[config.mk]
export PLATFORM = ihp-sg13g2
export DESIGN_NAME = icache_direct
export DESIGN_NICKNAME = d
export VERILOG_FILES = /design/src/rtl/icache_direct.sv
export SDC_FILE = /design/constraint.sdc
export NUM_CORES = 1
export LEC_CHECK = 0
export BUFFER_PORTS_ARGS = -buffer_cell sg13g2_buf_2
export CAP_MARGIN = 20
export CORE_MARGIN = 20
export CORE_UTILIZATION = 60
export DETAILED_ROUTE_END_ITERATION = 10
export PLACE_DENSITY = 0.81
export SYNTH_ARGS = -nofsm -noshare
export SYNTH_HDL_FRONTEND = slang
export SYNTH_SLANG_ARGS = --single-unit
[constraint.sdc]
create_clock -name CLK -period 4.17 [get_ports CLK]
set_input_delay 0.417 -clock CLK [delete_from_list [all_inputs] [get_ports CLK]]
set_output_delay 0.417 -clock CLK [all_outputs]
set_load 0.02 [all_outputs]
[src/rtl/icache_direct.sv]
// Direct-mapped, one-word-per-block instruction cache between the fetch port and the memory controller.
// Optional ICACHE_FILL_FWD_EN: forward iload as a hit in the fill cycle when the request still matches.
module icache_direct #(
    parameter int  SETS  = 16,
    localparam int IDX_W = $clog2(SETS),
    localparam int TAG_W = 30 - IDX_W
) (
    input  logic        CLK,
    input  logic        RST,
    input  logic        imemREN,
    input  logic [31:0] imemaddr,
    input  logic        flush,
    output logic        ihit,
    output logic [31:0] imemload,
    output logic        iREN,
    output logic [31:0] iaddr,
    input  logic        iwait,
    input  logic [31:0] iload
);

    typedef enum logic {IDLE, MISS} state_t;

    state_t             state_reg, state_next;
    logic               valid_reg [SETS];
    logic [TAG_W-1:0]   tag_mem   [SETS];
    logic [31:0]        data_mem  [SETS];
    logic [29:0]        miss_addr_reg, miss_addr_next;

    logic [IDX_W-1:0]   req_idx, fill_idx;
    logic [TAG_W-1:0]   req_tag, fill_tag;
    logic               lookup_hit;
    logic               fill;
    logic               unused_addr_bits;

    assign req_idx          = imemaddr[IDX_W+1:2];
    assign req_tag          = imemaddr[31:IDX_W+2];
    assign fill_idx         = miss_addr_reg[IDX_W-1:0];
    assign fill_tag         = miss_addr_reg[29:IDX_W];
    assign unused_addr_bits = ^imemaddr[1:0];

    // Tag/data are read combinationally so a hit is reported in the request cycle.
    assign lookup_hit = imemREN && valid_reg[req_idx] && (tag_mem[req_idx] == req_tag);
    assign iREN       = (state_reg == MISS);
    assign iaddr      = {miss_addr_reg, 2'b00};

    always_comb begin
        state_next     = state_reg;
        miss_addr_next = miss_addr_reg;
        ihit           = 1'b0;
        fill           = 1'b0;
        // Gated by imemREN so the output reads zero while idle after reset.
        imemload       = imemREN ? data_mem[req_idx] : 32'h0;
        case (state_reg)
            IDLE: begin
                if (lookup_hit) begin
                    ihit = 1'b1;
                end else if (imemREN) begin
                    miss_addr_next = imemaddr[31:2];
                    state_next     = MISS;
                end
            end
            MISS: begin
                if (flush) begin
                    state_next = IDLE;
                end else if (!iwait) begin
                    fill       = 1'b1;
                    state_next = IDLE;
                end
`ifdef ICACHE_FILL_FWD_EN
                if (!iwait && imemREN && (imemaddr[31:2] == miss_addr_reg)) begin
                    ihit     = 1'b1;
                    imemload = iload;
                end
`endif
            end
            default: state_next = IDLE;
        endcase
    end

    always_ff @(posedge CLK or posedge RST) begin
        if (RST) begin
            state_reg     <= IDLE;
            miss_addr_reg <= '0;
        end else begin
            state_reg     <= state_next;
            miss_addr_reg <= miss_addr_next;
        end
    end

    // Flush takes priority over a fill landing in the same cycle.
    for (genvar gi = 0; gi < SETS; gi++) begin : g_valid
        always_ff @(posedge CLK or posedge RST) begin
            if (RST) begin
                valid_reg[gi] <= 1'b0;
            end else if (flush) begin
                valid_reg[gi] <= 1'b0;
            end else if (fill && (fill_idx == IDX_W'(gi))) begin
                valid_reg[gi] <= 1'b1;
            end
        end
    end

    always_ff @(posedge CLK) begin
        if (fill) begin
            tag_mem[fill_idx]  <= fill_tag;
            data_mem[fill_idx] <= iload;
        end
    end

endmodule

# After elaboration in Yosys (flattened, before gate mapping)
# Memory sizes are Yosys's and may differ from the RTL's.
# Cells that the tools add are included.
# totals
ff_bits	47
mem_bits_rw	928
in_bits	69
output_inout_bits	66
mem_count	2
# mem_list
memory	words	width	read_ports	rd_clocked_by_memory_dff	write_ports	line_no	text
data_mem	16	32	1	0	1	26	logic [31:0] data_mem [SETS];
tag_mem	16	26	1	0	1	25	logic [TAG_W-1:0] tag_mem [SETS];
# op_classes
n_lt_le_gt_ge	1
eq_ne	16
mux	48
n_bitwise	3
reduce_logical	36
# op_table
op	count
2-to-1 mux 1 bit	45
equality test 4 bit (second input constant)	8
2-to-1 mux 32 bit	1
nonzero test 2 bit	16
equality test 26 bit	1
logical AND 1 bit	18
equality test 4 x 3 -> 1 bit (second input constant)	4
equality test 4 x 2 -> 1 bit (second input constant)	2
>= comparator 5 bit (second input constant)	1
NOT 4 -> 5 bit	1
binary-select mux 1 bit (select 4 bit)	1
equality test 4 x 1 -> 1 bit (second input constant)	1
logical NOT 4 bit	1
AND reduction 3 bit	1
NOT 1 bit	2
case mux 1 bit (2 select lines)	1

# Logic depth before layout (Yosys ltp)
# Gate-level depths: netlist (run 1).
# logic_depth
depth_word	8
ltp_mapped	14
mapped_depth_nobuf	8

# Worst setup path after synthesis (run 1)
# No wires, ideal clock.
# synth_timing
path_type	input -> output
startpoint	input imemaddr[4]
endpoint	output ihit
arrival_ps	1769
t_required_ps	3753
setup_slack_ps	1984
stages	11
cell_sequence	buf_16 > buf_16 > buf_8 > mux4_1 > mux4_1 > xor2_1 > a21oi_1 > nand3_1 > nor4_1 > nand4_1 > nor2_1
# synth_between
elab_chain_len	8
# synth_lines
item	line_no	text
from (decl)	11	input logic [31:0] imemaddr,
branches (longest 5 deep; another with memory (16 x 26 bit))	-	
logical AND 1 bit (*)	42	assign lookup_hit = imemREN && valid_reg[req_idx] && (tag_mem[req_idx] == req_tag);
2-to-1 mux 1 bit (*)	55	if (lookup_hit) begin
2-to-1 mux 1 bit (*)	53	case (state_reg)
to (decl)	13	output logic ihit,
# Mark *: on every way between the ends. The select of a mux whose other input is x is not followed.

# Worst setup path in the final report (run 1)
# layout_timing
startpoint	input imemaddr[4]
endpoint	output imemload[13]
# layout_between
elab_chain_len	2
# layout_lines
item	line_no	text
memory (16 x 32 bit)	-	
2-to-1 mux 32 bit	52	imemload = imemREN ? data_mem[req_idx] : 32'h0;
to (decl)	14	output logic [31:0] imemload,
# No other way between the ends.

==> results_tabular.tex, run 1 <==
\begin{tabular}{lr}
\hline
Metric & Value \\
\hline
\multicolumn{2}{l}{\textbf{Detailed routing}} \\
\quad \# DRC & 0 \\
\quad Wire length per cell after detailed routing & 38.27 um \\
\quad Total vias in the final route & 25.92k \\
\quad Total routed wirelength & 156400 um \\
\quad Pre-antenna DRT Iters & 4 \\
\quad Count of antenna-violating nets left after detailed routing & 0 \\
\quad Via/cell ratio & 6.342 \\
\quad Starting DRC count in detailed routing & 1200 \\
\multicolumn{2}{l}{\textbf{Critical path}} \\
\quad Dominant delay contributor by cell family on the critical path & buffers and inverters \\
\quad Worst Path Arrival & 3.02 ns \\
\quad CP Max Fanout & 8 \\
\quad Cell-by-cell listing of the critical path & buf\_2, buf\_1, buf\_2, buf\_1, buf\_1, buf\_1, mux4\_1, mux4\_1, and2\_1, buf\_2 \\
\quad Buffers \& Inverters on Critical Path & 7 \\
\quad Cell at the slowest stage of the critical path & buf\_1 \\
\quad Critical path launch point type & input pin \\
\quad Kind of end point of the critical path & primary output \\
\quad Most common cell type on the critical path & buf\_1 \\
\quad Req. time, crit path & 3.75 ns \\
\quad Largest stage delay on the critical path & 0.42 ns \\
\quad Kind of critical path & in2out \\
\multicolumn{2}{l}{\textbf{Floorplan}} \\
\quad Die Y-Extent & 409.1 um \\
\quad Number of tapcells & 0 \\
\quad Effective utilization at floorplan & 61.12\% \\
\quad Core outline area & 133800 sq um \\
\quad Floorplan die area & 167400 sq um \\
\quad Count of pins on the block boundary & 135 \\
\quad Die outline width & 409.1 um \\
\quad Number of placement rows & 96 \\
\multicolumn{2}{l}{\textbf{Timing}} \\
\quad Pins over their fanout limit & 1 \\
\quad Slew Limit Headroom & 73.51\% \\
\quad Minimum clock period after layout & 3.434 ns \\
\quad Slew at the pin with the worst max-slew slack & 0.6642 ns \\
\quad Final cycle utilization of the critical path & 82.34\% \\
\quad Total of endpoints with negative setup slack in the final report & 0 \\
\quad Slew Viols, Final & 0 \\
\quad Post-route clock skew & 0.01096 ns \\
\quad Fmax & 291.2 MHz \\
\quad Final Hold Vio Count & 0 \\
\quad Sum of negative setup slack & 0 ns \\
\quad RSZ-0062 raised after global routing & false \\
\multicolumn{2}{l}{\textbf{Yosys}} \\
\quad Post-synth design cell area & 81760 sq um \\
\quad Main flop type after synthesis & dfrbpq\_1 \\
\quad Gate count of the mapped netlist & 2794 \\
\quad Post-synthesis area per instance & 29.26 sq um \\
\quad Number of distinct library cells after synthesis & 33 \\
\quad Flop and latch count out of synthesis & 975 \\
\quad Sequential-to-total area share from yosys stat & 58.42\% \\
\quad Number of synthesis warnings & 1 \\
\multicolumn{2}{l}{\textbf{Layout}} \\
\quad Number of diodes & 0 \\
\quad Share of cells above drive strength 1 & 8.172\% \\
\quad Flip-flop count of the largest register, all copies and words added & 512 \\
\quad Area growth from synthesis to layout & 19.07\% \\
\quad Number of nets in the finished design & 4151 \\
\quad Final design utilization & 72.77\% \\
\multicolumn{2}{l}{\textbf{Clock tree}} \\
\quad CTS Sinks & 975 \\
\quad Number of buffers created by CTS & 171 \\
\quad Clock root buffer & buf\_16 \\
\quad Number of post-CTS setup repair buffers & 0 \\
\quad Deepest level of the CTS H-tree & 5 \\
\quad Hold-fix buffer count after cts & 0 \\
\quad Clock tree from TritonCTS & built \\
\quad Number of cells upsized or downsized after cts & 0 \\
\quad Reg clk slew, reported paths & 0.02 ns \\
\quad Longest Clk Path Bufs & 4 \\
\quad Later-pin clock latency in the skew report & 0.40 ns \\
\multicolumn{2}{l}{\textbf{Power and ir drop}} \\
\quad Total power per unit cell area & 300.0 nW/um\^{}2 \\
\quad Comb power frac & 11.1\% \\
\quad Worst voltage drop across the vdd grid & 0.004052 V \\
\quad Portion of total power attributed to the clock network & 31.1\% \\
\quad Net Switching & 5003 uW \\
\quad Switching power as a share of total power & 17.13\% \\
\quad Static Leakage & 3.085 uW \\
\quad Cell internal pwr & 24200 uW \\
\quad Fraction of power consumed by sequential logic & 57.8\% \\
\multicolumn{2}{l}{\textbf{Place}} \\
\quad RD Place Congestion & 0.4861 \\
\quad Quantity of I/O buffers inserted on ports & 130 \\
\quad Dpl hpwl & 113900 um \\
\multicolumn{2}{l}{\textbf{Global routing}} \\
\quad Via count of the first global-routing pass & 28.51k \\
\quad Gr usage total & 11.98\% \\
\quad Global-route wire length before repair & 231900 um \\
\quad Overflow after GRT & 0 \\
\quad Number of antenna violations at the first check in global routing & 0 \\
\quad Maximum number of pins on one net before global-route repair & 17 \\
\multicolumn{2}{l}{\textbf{Min path}} \\
\quad Worst min-delay path category & in2reg \\
\multicolumn{2}{l}{\textbf{Run}} \\
\quad Max Cap Viol & 0 \\
\multicolumn{2}{l}{\textbf{Outcome}} \\
\quad Violations in the final reports & max-fanout violations \\
\quad Run status & complete, but fails checks \\
\hline
\end{tabular}
[stage by stage]
stage	instance area, sq um	power [uW]	std cells	worst slack (ns)	hold WS, ns
final	97340	29210	4087	0.7363	0.1952
after global routing	97340	29940	4087	0.5628	0.1419
after CTS	97340	29190	4087	0.7170	0.1458
after detailed placement	89310	20140	3909	0.7343	0.2834
after global placement	89310	19870	3909	0.7338	0.2805
after floorplan	88490	19200	3722	1.984	0.2664
[routing by layer]
layer | global-route usage, % | vias up | routed length [um]
Metal1 | - | 13020 | -
Metal2 | 29.48 | 12500 | 84830
Metal3 | 19.15 | 403 | 68530
Metal4 | 0.2679 | 2 | 3066
Metal5 | 0 | - | 1
[cell usage in the layout, fill, tap and decap left out, types with 2 or more instances in the layout]
| master | synthesis | final |
|---|---|---|
| a21oi_1 | 17 | 17 |
| a21oi_2 | 3 | 3 |
| a22oi_1 | 2 | 2 |
| and2_1 | 33 | 33 |
| and4_1 | 10 | 10 |
| buf_1 | 228 | 366 |
| buf_16 | 8 | 177 |
| buf_2 | 60 | 147 |
| dfrbpq_1 | 975 | 975 |
| inv_1 | 17 | 18 |
| inv_2 | 3 | 3 |
| mux2_1 | 1011 | 1011 |
| mux4_1 | 271 | 271 |
| nand2_1 | 23 | 23 |
| nand2b_1 | 3 | 3 |
| nand3_1 | 4 | 4 |
| nand4_1 | 6 | 6 |
| nor2_1 | 11 | 11 |
| nor2b_1 | 9 | 9 |
| nor3_2 | 3 | 3 |
| nor4_1 | 14 | 14 |
| o21ai_1 | 2 | 2 |
| or2_1 | 4 | 4 |
| tiehi | 1 | 928 |
| tielo | 1 | 2 |
| xnor2_1 | 26 | 26 |
| xor2_1 | 14 | 14 |
[worst paths after layout]
| path | start | to | slack, ns | cells past startpoint |
|---|---|---|---|---|
| min reg2reg | valid_reg[11] | valid_reg[11] | 0.29 | 2 |
| min in group asynchronous | RST | miss_addr_reg[21] | 0.46 | 2 |
| max in group asynchronous | RST | miss_addr_reg[4] | 2.95 | 5 |
| max reg2reg | iREN | tag_mem[14][18] | 1.47 | 7 |
| max | imemaddr[4] | imemload[13] | 0.74 | 10 |
| min | flush | valid_reg[11] | 0.20 | 2 |
[power by group through the flow]
| stage | Combinational (uW) | Sequential (uW) | Clock, uW |
|---|---|---|---|
| detailed placement | 3180 | 17000 | 0 |
| global route | 3490 | 17000 | 9410 |
| CTS | 3240 | 16900 | 9080 |
| floorplan | 2620 | 16600 | 0 |
| finish | 3250 | 16900 | 9080 |
| global placement | 3080 | 16800 | 0 |
[cells in the mapped netlist (9+ instances only)]
library cell	n	area, sq um
dfrbpq_1	975	47760
nor2b_1	9	81.65
nand2_1	23	166.9
nor4_1	14	152.4
inv_1	17	92.53
mux2_1	1011	18340
xor2_1	14	203.2
buf_1	228	1655
mux4_1	271	10330
nor2_1	11	79.83
buf_4	12	174.2
buf_2	60	544.3
and4_1	10	145.2
and2_1	33	299.4
xnor2_1	26	377.4
a21oi_1	17	154.2
buf_8	19	448.2
[logic make-up (layout without fill, tap and decap cells)]
family	after synthesis	count (layout)	share of synthesized area, %
AOI/OAI and AO/OA	25	25	0.3084
xor gates and xnor gates	40	40	0.7102
buffers and inverters	347	712	4.035
DFF	975	975	58.42
muxes	1282	1282	35.07
other	2	930	0.01775
and+or+nand+nor	123	123	1.438
[layout make-up]
type                            count  area [sq um]
Inverter                           20         114.3
Sequential cell                   975         47760
Timing Repair Buffer              514          4004
Tie cell                          930          6750
Multi-Input combinational cell   1470         30680
Clock inverter                      1         5.443
Clock buffer                      177          8029
Fill cell                        4876         36430
Note: power is estimated with default switching activity, not from simulation.
==> inputs of run 2 (changes only) <==
Clock period 4.17 ns to 3.5 ns, I/O delays scaled along.
==> run 2 against run 1 <==
Effect of this change: the flow still finishes with violations (max-fanout violations); setup slack got worse by 0.20 ns; register-to-register slack got worse by 0.39 ns; routed wire length is 0.63% higher; sequential cell count stayed put; clock-buffer cell count stayed put; critical path type unchanged; highest routed layer unchanged.
==> results_tabular.tex, run 2 (synthesis gave the netlist of run 1 again) <==
\begin{tabular}{lr}
\hline
Metric & Value \\
\hline
\multicolumn{2}{l}{\textbf{Outcome}} \\
\quad Run status & complete, but fails checks (unchanged) \\
\quad Violations in the final reports & max-fanout violations (unchanged) \\
\multicolumn{2}{l}{\textbf{Layout}} \\
\quad Number of diodes & 0 (unchanged) \\
\quad Multi-input combinational cell area & 30680 sq um (unchanged) \\
\quad Area growth from synthesis to layout & 19.40\% (was 19.07\%) \\
\quad Leading cell type in the layout, fill and taps excluded & mux2\_1 (unchanged) \\
\quad Non-Filler Cell Area, Final & 97610 sq um (was 97340 sq um) \\
\quad Share of cells above drive strength 1 & 8.622\% (was 8.172\%) \\
\quad Top library cells by usage in the layout, fill and taps aside & mux2\_1, dfrbpq\_1, tiehi, buf\_1, mux4\_1 (unchanged) \\
\quad FF+latch area & 47760 sq um (unchanged) \\
\quad Filler instances & 4937 (was 4876) \\
\quad Number of nets in the finished design & 4170 (was 4151) \\
\quad Flip-flop count of the largest register, all copies and words added & 512 (unchanged) \\
\multicolumn{2}{l}{\textbf{Critical path}} \\
\quad Kind of end point of the critical path & primary output (unchanged) \\
\quad Largest stage delay on the critical path & 0.44 ns (was 0.42 ns) \\
\quad Cell-by-cell listing of the critical path & buf\_2, buf\_8, buf\_1, buf\_2, buf\_1, buf\_1, mux4\_1, mux4\_1, and2\_1, buf\_2 (was buf\_2, buf\_1, buf\_2, buf\_1, buf\_1, buf\_1, mux4\_1, mux4\_1, and2\_1, buf\_2) \\
\quad Worst Path Arrival & 2.61 ns (was 3.02 ns) \\
\quad Req. time, crit path & 3.15 ns (was 3.75 ns) \\
\quad Kind of critical path & in2out (unchanged) \\
\quad Critical path launch point type & input pin (unchanged) \\
\quad CP Max Fanout & 8 (unchanged) \\
\quad Cell at the slowest stage of the critical path & buf\_1 (unchanged) \\
\quad Number of cells on the worst reg-to-reg path & 8 (was 7) \\
\multicolumn{2}{l}{\textbf{Min path}} \\
\quad Worst min-delay path category & in2reg (unchanged) \\
\quad Number of cells on the worst hold path & 2 (unchanged) \\
\multicolumn{2}{l}{\textbf{Detailed routing}} \\
\quad Count of antenna-violating nets left after detailed routing & 0 (unchanged) \\
\quad \# DRC & 0 (unchanged) \\
\quad Total routed wirelength & 157400 um (was 156400 um) \\
\quad Routed Metal3 length & 67320 um (was 68530 um) \\
\quad Pre-antenna DRT Iters & 4 (unchanged) \\
\quad Highest signal layer in the routed design & Metal5 (unchanged) \\
\quad Routed length on Metal4 & 3274 um (was 3066 um) \\
\quad WL Metal2 & 86620 um (was 84830 um) \\
\quad Wire length per cell after detailed routing & 38.34 um (was 38.27 um) \\
\quad Via/cell ratio & 6.359 (was 6.342) \\
\quad Starting DRC count in detailed routing & 1232 (was 1200) \\
\quad Total vias in the final route & 26.11k (was 25.92k) \\
\multicolumn{2}{l}{\textbf{Timing}} \\
\quad Pins over their fanout limit & 1 (unchanged) \\
\quad Slew at the pin with the worst max-slew slack & 0.6379 ns (was 0.6642 ns) \\
\quad Sum of negative setup slack & 0 ns (unchanged) \\
\quad RSZ-0062 raised after global routing & false (unchanged) \\
\quad Post-route clock skew & 0.01074 ns (was 0.01096 ns) \\
\quad Slew Limit Headroom & 74.56\% (was 73.51\%) \\
\quad Final Hold Vio Count & 0 (unchanged) \\
\quad Fmax & 337.8 MHz \\
\quad Minimum clock period after layout & 2.960 ns \\
\quad Slew Viols, Final & 0 (unchanged) \\
\quad Final cycle utilization of the critical path & 84.57\% \\
\quad Total of endpoints with negative setup slack in the final report & 0 (unchanged) \\
\multicolumn{2}{l}{\textbf{Global routing}} \\
\quad Number of antenna violations at the first check in global routing & 0 (unchanged) \\
\quad Gr usage total & 12.11\% (was 11.98\%) \\
\quad Maximum number of pins on one net before global-route repair & 17 (unchanged) \\
\quad Via count of the first global-routing pass & 28.80k (was 28.51k) \\
\quad Global-route wire length before repair & 234500 um (was 231900 um) \\
\quad Overflow after GRT & 0 (unchanged) \\
\multicolumn{2}{l}{\textbf{Clock tree}} \\
\quad Longest Clk Path Bufs & 4 (unchanged) \\
\quad Number of post-CTS setup repair buffers & 0 (unchanged) \\
\quad Deepest level of the CTS H-tree & 5 (unchanged) \\
\quad Clock tree from TritonCTS & built (unchanged) \\
\quad Hold-fix buffer count after cts & 0 (unchanged) \\
\quad Number of cells upsized or downsized after cts & 0 (unchanged) \\
\quad Clock root buffer & buf\_16 (unchanged) \\
\quad Reg clk slew, reported paths & 0.02 ns (about the same) \\
\quad Later-pin clock latency in the skew report & 0.41 ns (was 0.40 ns) \\
\quad CTS Sinks & 975 (unchanged) \\
\quad Number of buffers created by CTS & 171 (unchanged) \\
\multicolumn{2}{l}{\textbf{Power and ir drop}} \\
\quad Switching power as a share of total power & 17.22\% (was 17.13\%) \\
\quad Fraction of power consumed by sequential logic & 57.7\% (was 57.8\%) \\
\quad Total power per unit cell area & 357.0 nW/um\^{}2 (was 300.0 nW/um\^{}2) \\
\quad Cell internal pwr & 28840 uW (was 24200 uW) \\
\quad Worst voltage drop across the vdd grid & 0.009057 V (was 0.004052 V) \\
\quad Net Switching & 6001 uW (was 5003 uW) \\
\quad Comb power frac & 11.2\% (was 11.1\%) \\
\quad Portion of total power attributed to the clock network & 31.1\% (about the same) \\
\quad Static Leakage & 3.060 uW (was 3.085 uW) \\
\multicolumn{2}{l}{\textbf{Run}} \\
\quad Max Cap Viol & 0 (unchanged) \\
\multicolumn{2}{l}{\textbf{Place}} \\
\quad Dpl hpwl & 114200 um (was 113900 um) \\
\quad Total placed instance area & 89580 sq um (was 89310 sq um) \\
\quad Quantity of I/O buffers inserted on ports & 130 (unchanged) \\
\quad RD Place Congestion & 0.4946 (was 0.4861) \\
\multicolumn{2}{l}{\textbf{Floorplan}} \\
\quad Number of tapcells & 0 (unchanged) \\
\quad Floorplan die area & 167400 sq um (unchanged) \\
\quad Effective utilization at floorplan & 61.12\% (unchanged) \\
\quad Count of pins on the block boundary & 135 (unchanged) \\
\quad Number of placement rows & 96 (unchanged) \\
\quad Core outline area & 133800 sq um (unchanged) \\
\quad Die Y-Extent & 409.1 um (unchanged) \\
\quad Die outline width & 409.1 um (unchanged) \\
\hline
\end{tabular}
## run 2: cell types whose count changed in the layout (fill, tap and decap cells not counted)
cell	before	now
buf_4	1	5
buf_1	366	365
buf_8	0	5
buf_2	147	158
## run 2: cell type report
| cell class | count | share of cell area (%) |
|---|---|---|
| multi-input cells | 1470 | 31.43 |
| clock inverters | 1 | 0.005576 |
| tie cells | 930 | 6.915 |
| clock buffers | 177 | 8.225 |
| repair buffers | 533 | 4.377 |
| inverters | 20 | 0.1171 |
| flip-flops and latches | 975 | 48.93 |
## run 2: power by group through the flow
stage / Combinational, uW / Sequential, uW / Clock [uW]
finish: 3900 / 20100 / 10800
global route: 4190 / 20300 / 11300
CTS: 3880 / 20100 / 10800
detailed placement: 3800 / 20200 / 0
global placement: 3680 / 20000 / 0
floorplan: 3130 / 19700 / 0
## run 2: path summary, 6_finish.rpt
path | from | end | slack [ns]
worst max-delay path | imemaddr[4] | imemload[10] | 0.54
worst min-delay path | flush | valid_reg[15] | 0.13
worst max register to register | iREN | data_mem[4][13] | 1.08
worst min register to register | valid_reg[4] | valid_reg[4] | 0.30
max in group asynchronous | RST | miss_addr_reg[4] | 2.11
min in group asynchronous | RST | miss_addr_reg[24] | 0.40
## run 2: worst max-delay path, delay by kind of cell
kind	cells	cell delay [ns]
buf+inv	7	1.58
mux	2	0.57
simple gates	1	0.09
## run 2: stage by stage
stage | total power (uW) | std cells | worst slack [ns] | utilization, % | hold slack [ns]
2_1_floorplan | 22870 | 3722 | 1.448 | - | 0.2664
3_3_place_gp | 23680 | 3928 | 0.4193 | 66.96 | 0.2798
3_5_place_dp | 24000 | 3928 | 0.3897 | 66.96 | 0.2871
4_1_cts | 34820 | 4106 | 0.4517 | 72.97 | 0.05443
5_1_grt | 35730 | 4106 | 0.4113 | 72.97 | 0.04985
6_report | 34840 | 4106 | 0.5401 | 72.97 | 0.1267
## run 2: routing by layer
metal	GRT usage [%]	vias up
Metal1	-	13060
Metal2	30.30	12610
Metal3	18.86	443
Metal4	0.3305	4
Metal5	0.04684	-
